<file path="src/rtl/bus_arbiter_4x1_if.sv">
// Request/grant bus between up to four requesters and the 4x1 bus arbiter.
// The arbiter connects through the slave modport and the requester side through master.
interface bus_arbiter_4x1_if;
  logic [3:0] req;
  logic [3:0] done;
  logic [3:0] grant;
  logic [1:0] sel;
  logic       busy;
  logic       timeout;

  modport master (
    output req,
    output done,
    input  grant,
    input  sel,
    input  busy,
    input  timeout
  );

  modport slave (
    input  req,
    input  done,
    output grant,
    output sel,
    output busy,
    output timeout
  );
endinterface

</file>
<file path="src/rtl/bus_arbiter_4x1.sv">
// Round-robin owner arbiter for the shared 16-bit bus. It drives the one-hot grant and the mux select,
// inserts one dead cycle between owners and forcibly releases an owner after TIMEOUT cycles.
module bus_arbiter_4x1 #(
  parameter int TIMEOUT = 15,
  parameter int CNT_W   = 4
) (
  input logic               clk,
  input logic               reset,
  bus_arbiter_4x1_if.slave  bus
);

  localparam logic [1:0] ST_IDLE    = 2'd0;
  localparam logic [1:0] ST_OWN     = 2'd1;
  localparam logic [1:0] ST_RELEASE = 2'd2;

  localparam logic [CNT_W-1:0] CNT_LAST = CNT_W'(TIMEOUT - 1);

  logic [1:0]       state_q, state_d;
  logic [1:0]       ptr_q, ptr_d;
  logic [1:0]       owner_q, owner_d;
  logic [CNT_W-1:0] cnt_q, cnt_d;
  logic [3:0]       grant_q, grant_d;
  logic [1:0]       sel_q, sel_d;
  logic             timeout_q, timeout_d;

  logic [1:0] winner;
  logic       any_req;
  logic       release_own;

  // Walk from the farthest offset down to ptr so the closest request after ptr wins.
  always_comb begin
    winner  = ptr_q;
    any_req = 1'b0;
    for (int i = 3; i >= 0; i--) begin
      if (bus.req[ptr_q + 2'(i)]) begin
        winner  = ptr_q + 2'(i);
        any_req = 1'b1;
      end
    end
  end

  always_comb begin
    // NOTE: every signal gets a default first so no path through the case can infer a latch.
    state_d     = state_q;
    ptr_d       = ptr_q;
    owner_d     = owner_q;
    cnt_d       = cnt_q;
    grant_d     = grant_q;
    sel_d       = sel_q;
    timeout_d   = 1'b0;
    release_own = bus.done[owner_q] || !bus.req[owner_q];

    case (state_q)
      ST_OWN: begin
        if (release_own || cnt_q == CNT_LAST) begin
          grant_d   = 4'b0000;
          ptr_d     = owner_q + 2'd1;
          state_d   = ST_RELEASE;
          // A voluntary release on the last cycle is not a timeout.
          timeout_d = !release_own;
        end else begin
          cnt_d = cnt_q + CNT_W'(1);
        end
      end
      default: begin
        // IDLE and RELEASE arbitrate identically; RELEASE already sees the advanced pointer.
        grant_d = 4'b0000;
        state_d = ST_IDLE;
        if (any_req) begin
          state_d = ST_OWN;
          owner_d = winner;
          sel_d   = winner;
          grant_d = 4'b0001 << winner;
          cnt_d   = '0;
        end
      end
    endcase
  end

  // NOTE: sequential state uses non-blocking assignments so all flops update from pre-edge values.
  always_ff @(posedge clk or posedge reset) begin
    if (reset) begin
      state_q   <= ST_IDLE;
      ptr_q     <= 2'd0;
      owner_q   <= 2'd0;
      cnt_q     <= '0;
      grant_q   <= 4'b0000;
      sel_q     <= 2'd0;
      timeout_q <= 1'b0;
    end else begin
      state_q   <= state_d;
      ptr_q     <= ptr_d;
      owner_q   <= owner_d;
      cnt_q     <= cnt_d;
      grant_q   <= grant_d;
      sel_q     <= sel_d;
      timeout_q <= timeout_d;
    end
  end

  assign bus.grant   = grant_q;
  assign bus.sel     = sel_q;
  assign bus.busy    = |grant_q;
  assign bus.timeout = timeout_q;

endmodule

</file>
<file path="src/flat_wrapper.sv">
// flat-port wrapper written by rule: the top's interface ports become plain ports
module bus_arbiter_4x1_flat 
#(
  parameter int TIMEOUT = 15,
  parameter int CNT_W   = 4
)
  (clk, reset, bus_req, bus_done, bus_grant, bus_sel, bus_busy, bus_timeout);
  bus_arbiter_4x1_if bus_i ();
  input logic clk;
  input logic reset;
  input wire logic [$bits(bus_i.req)-1:0] bus_req;
  input wire logic [$bits(bus_i.done)-1:0] bus_done;
  output wire logic [$bits(bus_i.grant)-1:0] bus_grant;
  output wire logic [$bits(bus_i.sel)-1:0] bus_sel;
  output wire logic [$bits(bus_i.busy)-1:0] bus_busy;
  output wire logic [$bits(bus_i.timeout)-1:0] bus_timeout;
  assign bus_i.req = bus_req;
  assign bus_i.done = bus_done;
  assign bus_grant = bus_i.grant;
  assign bus_sel = bus_i.sel;
  assign bus_busy = bus_i.busy;
  assign bus_timeout = bus_i.timeout;
  bus_arbiter_4x1 #(.TIMEOUT(TIMEOUT), .CNT_W(CNT_W)) u_core (.clk(clk), .reset(reset), .bus(bus_i));
endmodule
</file>
<file path="config.mk">
export PLATFORM = asap7
export DESIGN_NAME = bus_arbiter_4x1_flat
export DESIGN_NICKNAME = d
export VERILOG_FILES = /design/src/rtl/bus_arbiter_4x1_if.sv /design/src/rtl/bus_arbiter_4x1.sv /design/src/flat_wrapper.sv
export SDC_FILE = /design/constraint.sdc
export NUM_CORES = 1
export LEC_CHECK = 0
export ABC_AREA = 1
export BUFFER_PORTS_ARGS = -buffer_cell BUFx4_ASAP7_75t_R
export CAP_MARGIN = 15
export CORE_MARGIN = 1
export CORE_UTILIZATION = 50
export CORNER = TC
export CTS_CLUSTER_SIZE = 8
export DETAILED_ROUTE_END_ITERATION = 12
export GPL_ROUTABILITY_DRIVEN = 0
export PLACE_DENSITY = 0.81
export SKIP_CTS_REPAIR_TIMING = 1
export SLEW_MARGIN = 25
export SYNTH_ARGS = -nofsm -noshare
export SYNTH_HDL_FRONTEND = slang
export SYNTH_SLANG_ARGS = --single-unit
export TNS_END_PERCENT = 30
</file>
<file path="constraint.sdc">
# times in ps, capacitances in fF
create_clock -name clk -period 370 [get_ports clk]
set_clock_uncertainty 5 [all_clocks]
set_input_delay 74 -clock clk [delete_from_list [all_inputs] [get_ports clk]]
set_output_delay 74 -clock clk [all_outputs]
set_load 1 [all_outputs]
</file>
==> results of run 1 <==
==> cells in the mapped netlist <==
cell type,instances,share of area
AND2x2,3,0.015
AOI211x1,2,0.020
INVx1,28,0.069
OAI21x1,16,0.10
AOI21x1,9,0.059
AOI22x1,1,0.0082
OR2x2,4,0.020
BUFx12f,1,0.015
NOR2x1,12,0.059
AND4x1,1,0.0057
NAND3x1,1,0.0090
NOR3x1,3,0.027
BUFx6f,1,0.0082
OA21x2,5,0.029
NAND2x1,30,0.15
INVx2,3,0.0098
BUFx2,1,0.0041
DFFASRHQNx1,15,0.32
OR4x1,1,0.0057
AND3x1,7,0.034
NOR2x2,1,0.0082
TIEHIx1,1,0.0025
INVx3,1,0.0041
XOR2x2,2,0.018
==> sequential cells by signal (all words and copies together), names as in the netlist <==
signal / count
u_core.bus.grant: 4
u_core.cnt_q: 4
u_core.owner_q: 2
u_core.ptr_q: 2
u_core.state_q: 2
u_core.bus.timeout: 1
==> final cells by class <==
class	instances	area [um2]	share of cell area
inverter	32	1.47	0.0685
timing repair buffer	19	1.91	0.0888
tap	42	1.22	0.0569
tie	15	0.656	0.0305
multi-input combinational	98	10.1	0.471
clock buffer	4	0.423	0.0197
sequential	15	5.69	0.264
==> layer usage <==
layer / global-route usage / vias to the layer above / share of wire
M1: - / 514 / -
M2: 0.137 / 675 / 0.37
M3: 0.133 / 73 / 0.51
M4: 0.0246 / 5 / 0.10
M5: 0.0108 / 0 / 0.017
M6: 0 / 0 / 0
M7: 0 / - / 0
==> kinds of logic (layout without fill, tap and decap cells) <==
| group | count (synthesis) | count (layout) | synth area share |
|---|---|---|---|
| simple gates | 63 | 63 | 0.331 |
| compound gates | 33 | 33 | 0.220 |
| xor+xnor | 2 | 2 | 0.0180 |
| other cells | 1 | 15 | 0.00245 |
| flops | 15 | 15 | 0.319 |
| buf+inv | 35 | 55 | 0.110 |
==> critical path: cells and delay by family (launching register included) <==
family / cells / cell delay (ps)
buf+inv: 3 / 71
compound gates: 2 / 60
flops: 1 / 87
simple gates: 5 / 84
==> stage by stage <==
step | std cells | utilization | area [um2]
2_1_floorplan | 163 | - | 18.4
3_3_place_gp | 221 | 0.626 | 21.1
3_5_place_dp | 221 | 0.626 | 21.1
4_1_cts | 225 | 0.639 | 21.5
5_1_grt | 225 | 0.639 | 21.5
6_report | 225 | 0.639 | 21.5
==> worst min path at each step <==
stage / start / end / cells after the start
after floorplan: u_core.bus.grant[0]$_DFFE_PP0P_ / u_core.bus.grant[0]$_DFFE_PP0P_ / 2
after global placement: u_core.bus.grant[0]$_DFFE_PP0P_ / u_core.bus.grant[0]$_DFFE_PP0P_ / 2
after detailed placement: u_core.bus.grant[0]$_DFFE_PP0P_ / u_core.bus.grant[0]$_DFFE_PP0P_ / 2
after CTS: reset / u_core.bus.grant[0]$_DFFE_PP0P_ / 2
after global routing: reset / u_core.cnt_q[0]$_DFFE_PP0P_ / 2
final: reset / u_core.bus.grant[0]$_DFFE_PP0P_ / 2
==> power groups by stage <==
stage	combinational, mW	sequential (mW)	clock, mW
6_report	0.273	0.0863	0.0360
3_3_place_gp	0.270	0.0872	0
4_1_cts	0.274	0.0865	0.0362
5_1_grt	0.287	0.0877	0.0376
3_5_place_dp	0.274	0.0875	0
2_1_floorplan	0.249	0.0817	0
==> out/results.txt, run 1 <==
Most Frequent Cell on Critical Path - NAND2x1
number of buffers inserted during clock tree synthesis - 3
switching power - 0.208 mW
Total Power - 0.396 mW
worst min-delay path class - input pin to asynchronous set/reset pin
maximum clock insertion buffer count - 2
maximum clock frequency - 3.07 GHz
remaining number of nets flagged by the antenna check after routing - 0
area of the mapped netlist - 17.8 um2
sum of routed wire segments on M2 - 108 um
wire length per cell after detailed routing - 1.31 um
final hold slack - 56.6 ps
TritonCTS Sinks - 15
maximum number of pins on one net before global-route repair - 16
endpoint of the most critical setup path - u_core.cnt_q[2]$_DFFE_PP0P_
final-report max-slew violation count - 0
P_leak - 14.4 nW
Crit Reg-Reg Endpoint - u_core.cnt_q[2]$_DFFE_PP0P_
vertical die dimension - 7.97 um
fraction of the yosys area taken by sequential cells - 0.319
horizontal die dimension - 7.97 um
endpoint arrival time on the critical path - 348 ps
length of the first detailed-routing pass in iterations - 2
number of max-cap violations - 0
most frequent cells in the layout - NAND2x1, INVx1, BUFx4, OAI21x1
clock tree from TritonCTS - done
length of routed M3 wiring - 150 um
leading cell type in the layout, fill and taps excluded - NAND2x1
synth unique cells - 24
I/O pin count - 18
peak supply drop - 4.60 mV
DR iter-0 viols - 10
Vias - 1267
Worst path slowest cell - DFFASRHQNx1
ordered list of cells on the worst path - BUFx3, NAND2x1, NAND2x1, NAND2x1, INVx1, AOI21x1, INVx3, OAI21x1, NAND2x1, NAND2x1
Fin Setup TNS - 0 ps
endpoint type of the worst setup path - flop
Ys Warns - 1
power density over the cells - 18400 mW/mm2
Vias/cell - 5.63
launch instance of the worst register-to-register path - u_core.ptr_q[0]$_DFFE_PP0P_
worst-path fanout max - 9
number of design rule violations left after detail routing - 0
fraction of power consumed by the clock network - 0.091
data required time at the worst endpoint - 393 ps
Crit path largest cell delay - 87 ps
synthesis-stage register bit count - 15
switching part of the total - 0.525
routed length on M4 - 30 um
startpoint class of the critical path - flop
post-detailed-placement half-perimeter wirelength - 253 um
total detailed-routing wirelength - 294 um
worst relative slew slack - 0.605
number of nets at the end of the flow - 194
signed area change from the synthesized netlist to the final layout - 20.7%
depth of the CTS H-tree - 1
Worst Reg-to-Reg Cells - 10
placeable core region - 33.7 um2
layout filler cell count - 170
row cnt - 21
port bufs - 17
time the final worst path needs with I/O delays and setup - 325 ps
Clock Pin Slew Worst Setup and Hold Paths - 29 ps
fraction of layout instances using a drive strength above 1 - 0.230
RSZ-0062 raised after global routing - no
setup-violating endpoint count in the final report - 0
type of the setup path with the least slack - flop to flop
Setup WS pre-CTS - 45.5 ps
Flop pwr share - 0.218
run status - finished, final reports clean
final worst path period share - 0.879
launch point of the worst path - u_core.ptr_q[0]$_DFFE_PP0P_
diode insertion count for antenna repair - 0
buffer cell driving the clock tree root - BUFx2
number of hold-slack violations in the final timing report - 0
share of total power in combinational logic - 0.691
synthesized area per cell - 0.120 um2
via count of the first global-routing pass - 1189
r2r setup slk - 45 ps
Initial Util - 0.529
wire length of the first global-routing pass - 498 um
total die area - 63.5 um2
internal cell power - 0.188 mW
clock latency reported for the late side of the worst-skew pair - 44 ps
overall track demand over capacity in global routing - 0.0627
Setup WS post-layout - 44.6 ps
Post-Syn Instances - 149
Tightest Pin Transition - 126 ps
GRT Residual Overflow - 0
No activity file was read; power rests on OpenSTA's default activity.
==> run 2, diff against run 1 <==
CORE_UTILIZATION = 58   (was 50)
PLACE_DENSITY = 0.9   (was 0.81)
==> run 2 against run 1 <==
Compared with the run above: cell area up 0.14%; combinational power about the same; non-clock buffer count up 1; core utilization grew 8.5 points; first-iteration DRC count increased by 120%; global-route usage rose by 1.2 points; clock-buffer cell count did not move; flip-flop and latch count stayed put; largest cell class unchanged.
==> out/results.txt, run 2 (synthesis gave the netlist of run 1 again) <==
placeable core region - 29.7 um2 (-12%)
Clock Pin Slew Worst Setup and Hold Paths - 28 ps (about the same)
maximum clock insertion buffer count - 2 (unchanged)
row cnt - 20 (-4.8%)
wire length of the first global-routing pass - 551 um (+11%)
final worst path period share - 0.903 (+0.0240)
data required time at the worst endpoint - 392 ps (about the same)
Vias/cell - 5.61 (-0.35%)
worst min-delay path class - input pin to asynchronous set/reset pin
Initial Util - 0.599 (+0.0700)
diode insertion count for antenna repair - 0 (unchanged)
power density over the cells - 18600 mW/mm2 (+1.0%)
area used by multi-input combinational logic - 10.1 um2 (unchanged)
number of nets at the end of the flow - 195 (+0.52%)
startpoint class of the critical path - flop
maximum number of pins on one net before global-route repair - 16 (unchanged)
peak supply drop - 9.99 mV (+120%)
post-detailed-placement half-perimeter wirelength - 268 um (+6.1%)
maximum clock frequency - 2.99 GHz (-2.7%)
buffer cell driving the clock tree root - BUFx2
TritonCTS Sinks - 15 (unchanged)
GRT Residual Overflow - 0 (unchanged)
via count of the first global-routing pass - 1249 (+5.0%)
overall track demand over capacity in global routing - 0.0745 (+0.0118)
Tightest Pin Transition - 127 ps (+0.645 ps)
number of hold-slack violations in the final timing report - 0 (unchanged)
number of design rule violations left after detail routing - 0 (unchanged)
setup-violating endpoint count in the final report - 0 (unchanged)
number of buffers inserted during clock tree synthesis - 3 (unchanged)
clock tree from TritonCTS - done
Fin Setup TNS - 0 ps (unchanged)
leading cell type in the layout, fill and taps excluded - NAND2x1
depth of the CTS H-tree - 1 (unchanged)
most frequent cells in the layout - NAND2x1, INVx1, BUFx4, OAI21x1
worst-path fanout max - 7 (-2)
layout filler cell count - 157 (-7.6%)
total die area - 56.9 um2 (-10%)
endpoint type of the worst setup path - flop
DR iter-0 viols - 22 (+12)
fraction of layout instances using a drive strength above 1 - 0.234 (+0.00419)
port bufs - 17 (unchanged)
final-report max-slew violation count - 0 (unchanged)
P_leak - 14.6 nW (+0.72%)
worst relative slew slack - 0.603 (-0.00202)
total detailed-routing wirelength - 310 um (+5.4%)
endpoint arrival time on the critical path - 356 ps (+8 ps)
clock latency reported for the late side of the worst-skew pair - 44 ps (about the same)
length of the first detailed-routing pass in iterations - 2 (unchanged)
run status - finished, final reports clean
number of max-cap violations - 0 (unchanged)
sequential cell area - 5.69 um2 (unchanged)
wire length per cell after detailed routing - 1.38 um (+5.9%)
type of the setup path with the least slack - flop to flop
horizontal die dimension - 7.54 um (-5.4%)
signed area change from the synthesized netlist to the final layout - 20.9%
I/O pin count - 18 (unchanged)
time the final worst path needs with I/O delays and setup - 334 ps (+8.88 ps)
remaining number of nets flagged by the antenna check after routing - 0 (unchanged)
RSZ-0062 raised after global routing - no
Vias - 1257 (-0.79%)
vertical die dimension - 7.54 um (-5.4%)
Total Power - 0.400 mW (+1.1%)
==> run 2: where the power goes <==
part	switching (mW)	internal (mW)	leakage, nW
combinational	0.173	0.103	11.6
sequential	0.0208	0.0671	2.41
clock	0.0163	0.0196	0.512
==> run 2: cell type report <==
type                    instances  area share
tie cells                      15      0.0305
inverters                      32      0.0684
repair buffers                 20      0.0928
clock buffers                   4      0.0196
multi-input cells              98       0.471
flip-flops and latches         15       0.264
well taps                      40      0.0542
==> run 2: final timing paths <==
path                                                      start                               to  slack, ps  depth (start not counted)
worst max-delay path                u_core.ptr_q[0]$_DFFE_PP0P_      u_core.cnt_q[1]$_DFFE_PP0P_         36                          9
worst min-delay path                                      reset      u_core.cnt_q[0]$_DFFE_PP0P_         57                          2
worst max register to register      u_core.ptr_q[0]$_DFFE_PP0P_      u_core.cnt_q[1]$_DFFE_PP0P_         36                          9
worst min register to register  u_core.bus.grant[0]$_DFFE_PP0P_  u_core.bus.grant[0]$_DFFE_PP0P_         65                          2
max in group asynchronous                                 reset      u_core.ptr_q[1]$_DFFE_PP0P_        277                          2
min in group clk                u_core.bus.grant[0]$_DFFE_PP0P_  u_core.bus.grant[0]$_DFFE_PP0P_         65                          2
==> run 2: routing by layer <==
metal / up-vias / GRT usage / routed length, um
M3: 80 / 0.159 / 163
M4: 7 / 0.0288 / 39
M5: 0 / 0.0147 / 5
M6: 0 / 0 / 0
M2: 654 / 0.159 / 102
M1: 516 / - / -
M7: - / 0 / 0
==> run 2: worst max-delay path, stage by stage, from the launching register on <==
cell and delay, ps:
DFFASRHQNx1 95, BUFx3 40, NAND2x1 12, NAND2x1 20, NAND2x1 18, INVx1 16, AOI21x1 35, AOI21x1 42
NAND2x1 16, NAND2x1 16
==> run 2: through the flow <==
| step | setup slack [ps] | util | instance area [um2] | std cells | hold slack (ps) |
|---|---|---|---|---|---|
| 2_1_floorplan | 86.1 | - | 18.4 | 163 | 64.8 |
| 3_3_place_gp | 45.1 | 0.710 | 21.1 | 220 | 66.7 |
| 3_5_place_dp | 40.7 | 0.710 | 21.1 | 220 | 66.6 |
| 4_1_cts | 37.3 | 0.724 | 21.5 | 224 | 57.7 |
| 5_1_grt | 24.5 | 0.724 | 21.5 | 224 | 56.1 |
| 6_report | 35.7 | 0.724 | 21.5 | 224 | 57.1 |
==> run 3, diff against run 2 <==
CAP_MARGIN = 5   (was 15)
CELL_PAD_IN_SITES_DETAIL_PLACEMENT = 0   (was not set)
CELL_PAD_IN_SITES_GLOBAL_PLACEMENT = 1   (was not set)
CORE_UTILIZATION = 48   (was 58)
PLACE_DENSITY = 0.94   (was 0.9)
clock period = 390 ps   (was 370 ps; I/O delays follow)
==> run 3 against run 2 <==
Compared with the run above: hold slack improved by 6.0 ps; critical endpoint is now u_core.cnt_q[2]$_DFFE_PP0P_; setup slack improved by 21 ps; clock power decreased by 5.8%; combinational power decreased by 8.3%.
==> out/results.txt, run 3 (synthesis gave the netlist of run 1 again) <==
clock latency reported for the late side of the worst-skew pair - 44 ps (about the same)
fraction of layout instances using a drive strength above 1 - 0.225 (-0.00842)
number of max-cap violations - 0 (unchanged)
cell area reported after detailed placement - 21.1 um2 (unchanged)
remaining number of nets flagged by the antenna check after routing - 0 (unchanged)
number of hold-slack violations in the final timing report - 0 (unchanged)
port bufs - 17 (unchanged)
RSZ-0062 raised after global routing - no
DR iter-0 viols - 13 (-41%)
setup-violating endpoint count in the final report - 0 (unchanged)
Vias - 1229 (-2.2%)
maximum clock insertion buffer count - 2 (unchanged)
Clock Pin Slew Worst Setup and Hold Paths - 30 ps (about the same)
TritonCTS Sinks - 15 (unchanged)
number of design rule violations left after detail routing - 0 (unchanged)
leading cell type in the layout, fill and taps excluded - NAND2x1
vertical die dimension - 8.09 um (+7.3%)
wire length of the first global-routing pass - 505 um (-8.3%)
fraction of power consumed by the clock network - 0.090 (about the same)
run status - finished, final reports clean
switching power - 0.195 mW (-7.0%)
via count of the first global-routing pass - 1163 (-6.9%)
share of total power in combinational logic - 0.678 (-0.012)
startpoint class of the critical path - flop
type of the setup path with the least slack - flop to flop
I/O pin count - 18 (unchanged)
number of buffers inserted during clock tree synthesis - 3 (unchanged)
power density over the cells - 17400 mW/mm2 (-6.6%)
worst-path fanout max - 7 (unchanged)
data required time at the worst endpoint - 412 ps (+20 ps)
total die area - 65.5 um2 (+15%)
Tightest Pin Transition - 133 ps (+6.18 ps)
post-detailed-placement half-perimeter wirelength - 255 um (-5.0%)
Final Instance Area - 21.5 um2 (unchanged)
maximum clock frequency - 3.00 GHz (+0.43%)
maximum number of pins on one net before global-route repair - 16 (unchanged)
placeable core region - 35.9 um2 (+21%)
time the final worst path needs with I/O delays and setup - 333 ps (-1.42 ps)
total detailed-routing wirelength - 292 um (-5.8%)
peak supply drop - 4.92 mV (-51%)
overall track demand over capacity in global routing - 0.0580 (-0.0164)
worst relative slew slack - 0.584 (-0.0193)
endpoint type of the worst setup path - flop
Vias/cell - 5.44 (-3.1%)
Initial Util - 0.496 (-0.103)
switching part of the total - 0.523 (-0.00203)
length of the first detailed-routing pass in iterations - 2 (unchanged)
buffer cell driving the clock tree root - BUFx2
DR top layer - M5
r2r setup slk - 57 ps (+21 ps)
final-report max-slew violation count - 0 (unchanged)
internal cell power - 0.178 mW (-6.2%)
diode insertion count for antenna repair - 0 (unchanged)
row cnt - 22 (+10%)
clock tree from TritonCTS - done
routed length on M4 - 27 um (-31%)
sum of routed wire segments on M2 - 115 um (+13%)
wire length per cell after detailed routing - 1.29 um (-6.6%)
length of routed M3 wiring - 144 um (-12%)
P_leak - 14.4 nW (-0.76%)
Flop pwr share - 0.232 (+0.012)
final worst path period share - 0.853 (-0.0500)
horizontal die dimension - 8.09 um (+7.3%)
worst min-delay path class - input pin to asynchronous set/reset pin
Fin Setup TNS - 0 ps (unchanged)
GRT Residual Overflow - 0 (unchanged)
depth of the CTS H-tree - 1 (unchanged)
signed area change from the synthesized netlist to the final layout - 20.9% (unchanged)
number of nets at the end of the flow - 193 (-1.0%)
endpoint arrival time on the critical path - 355 ps (-2 ps)
most frequent cells in the layout - NAND2x1, INVx1, BUFx4, OAI21x1
-- run 3: final timing paths --
| kind | cells past startpoint | from | endpoint |
|---|---|---|---|
| min reg2reg | 2 | u_core.bus.grant[0]$_DFFE_PP0P_ | u_core.bus.grant[0]$_DFFE_PP0P_ |
| min in group clk | 2 | u_core.bus.grant[0]$_DFFE_PP0P_ | u_core.bus.grant[0]$_DFFE_PP0P_ |
| max reg2reg | 8 | u_core.ptr_q[0]$_DFFE_PP0P_ | u_core.cnt_q[2]$_DFFE_PP0P_ |
| max | 8 | u_core.ptr_q[0]$_DFFE_PP0P_ | u_core.cnt_q[2]$_DFFE_PP0P_ |
| max in group asynchronous | 2 | reset | u_core.ptr_q[0]$_DFFE_PP0P_ |
| min | 2 | reset | u_core.bus.grant[2]$_DFFE_PP0P_ |
-- run 3: power groups by stage --
stage	Combinational (mW)	Sequential, mW	Clock, mW
final	0.253	0.0866	0.0338
after global routing	0.266	0.0885	0.0352
after global placement	0.251	0.0876	0
after detailed placement	0.253	0.0883	0
after floorplan	0.237	0.0775	0
after CTS	0.254	0.0869	0.0344
-- run 3: critical path: stages, from the launching register on --
cell and delay, ps:
DFFASRHQNx1 97, NAND2x1 37, OAI21x1 29, INVx1 15
AND2x2 23, AOI21x1 32, AOI21x1 42, NAND2x1 17
NAND2x1 16
-- run 3: layout make-up --
| class | instances | area (um2) |
|---|---|---|
| multi-input combinational | 98 | 10.1 |
| sequential | 15 | 5.69 |
| clock buffer | 4 | 0.423 |
| tap | 44 | 1.28 |
| tie | 15 | 0.656 |
| inverter | 32 | 1.47 |
| timing repair buffer | 18 | 1.88 |
| fill | 190 | 14.4 |
-- run 3: layer usage --
metal / global-route usage / vias up
M4: 0.0200 / 7
M3: 0.120 / 54
M1: - / 512
M2: 0.132 / 656
M6: 0 / 0
M5: 0.00917 / 0
M7: 0 / -
-- run 3: metrics by stage --
step | power [mW] | util | hold slack [ps] | std cells | setup slack, ps
after detailed placement | 0.342 | 0.588 | 66.5 | 222 | 59.3
after global placement | 0.339 | 0.588 | 66.7 | 222 | 66.8
after floorplan | 0.314 | - | 64.8 | 163 | 106
after CTS | 0.376 | 0.599 | 63.2 | 226 | 56.6
after global routing | 0.390 | 0.599 | 67.1 | 226 | 44.9
final | 0.374 | 0.599 | 63.1 | 226 | 57.1
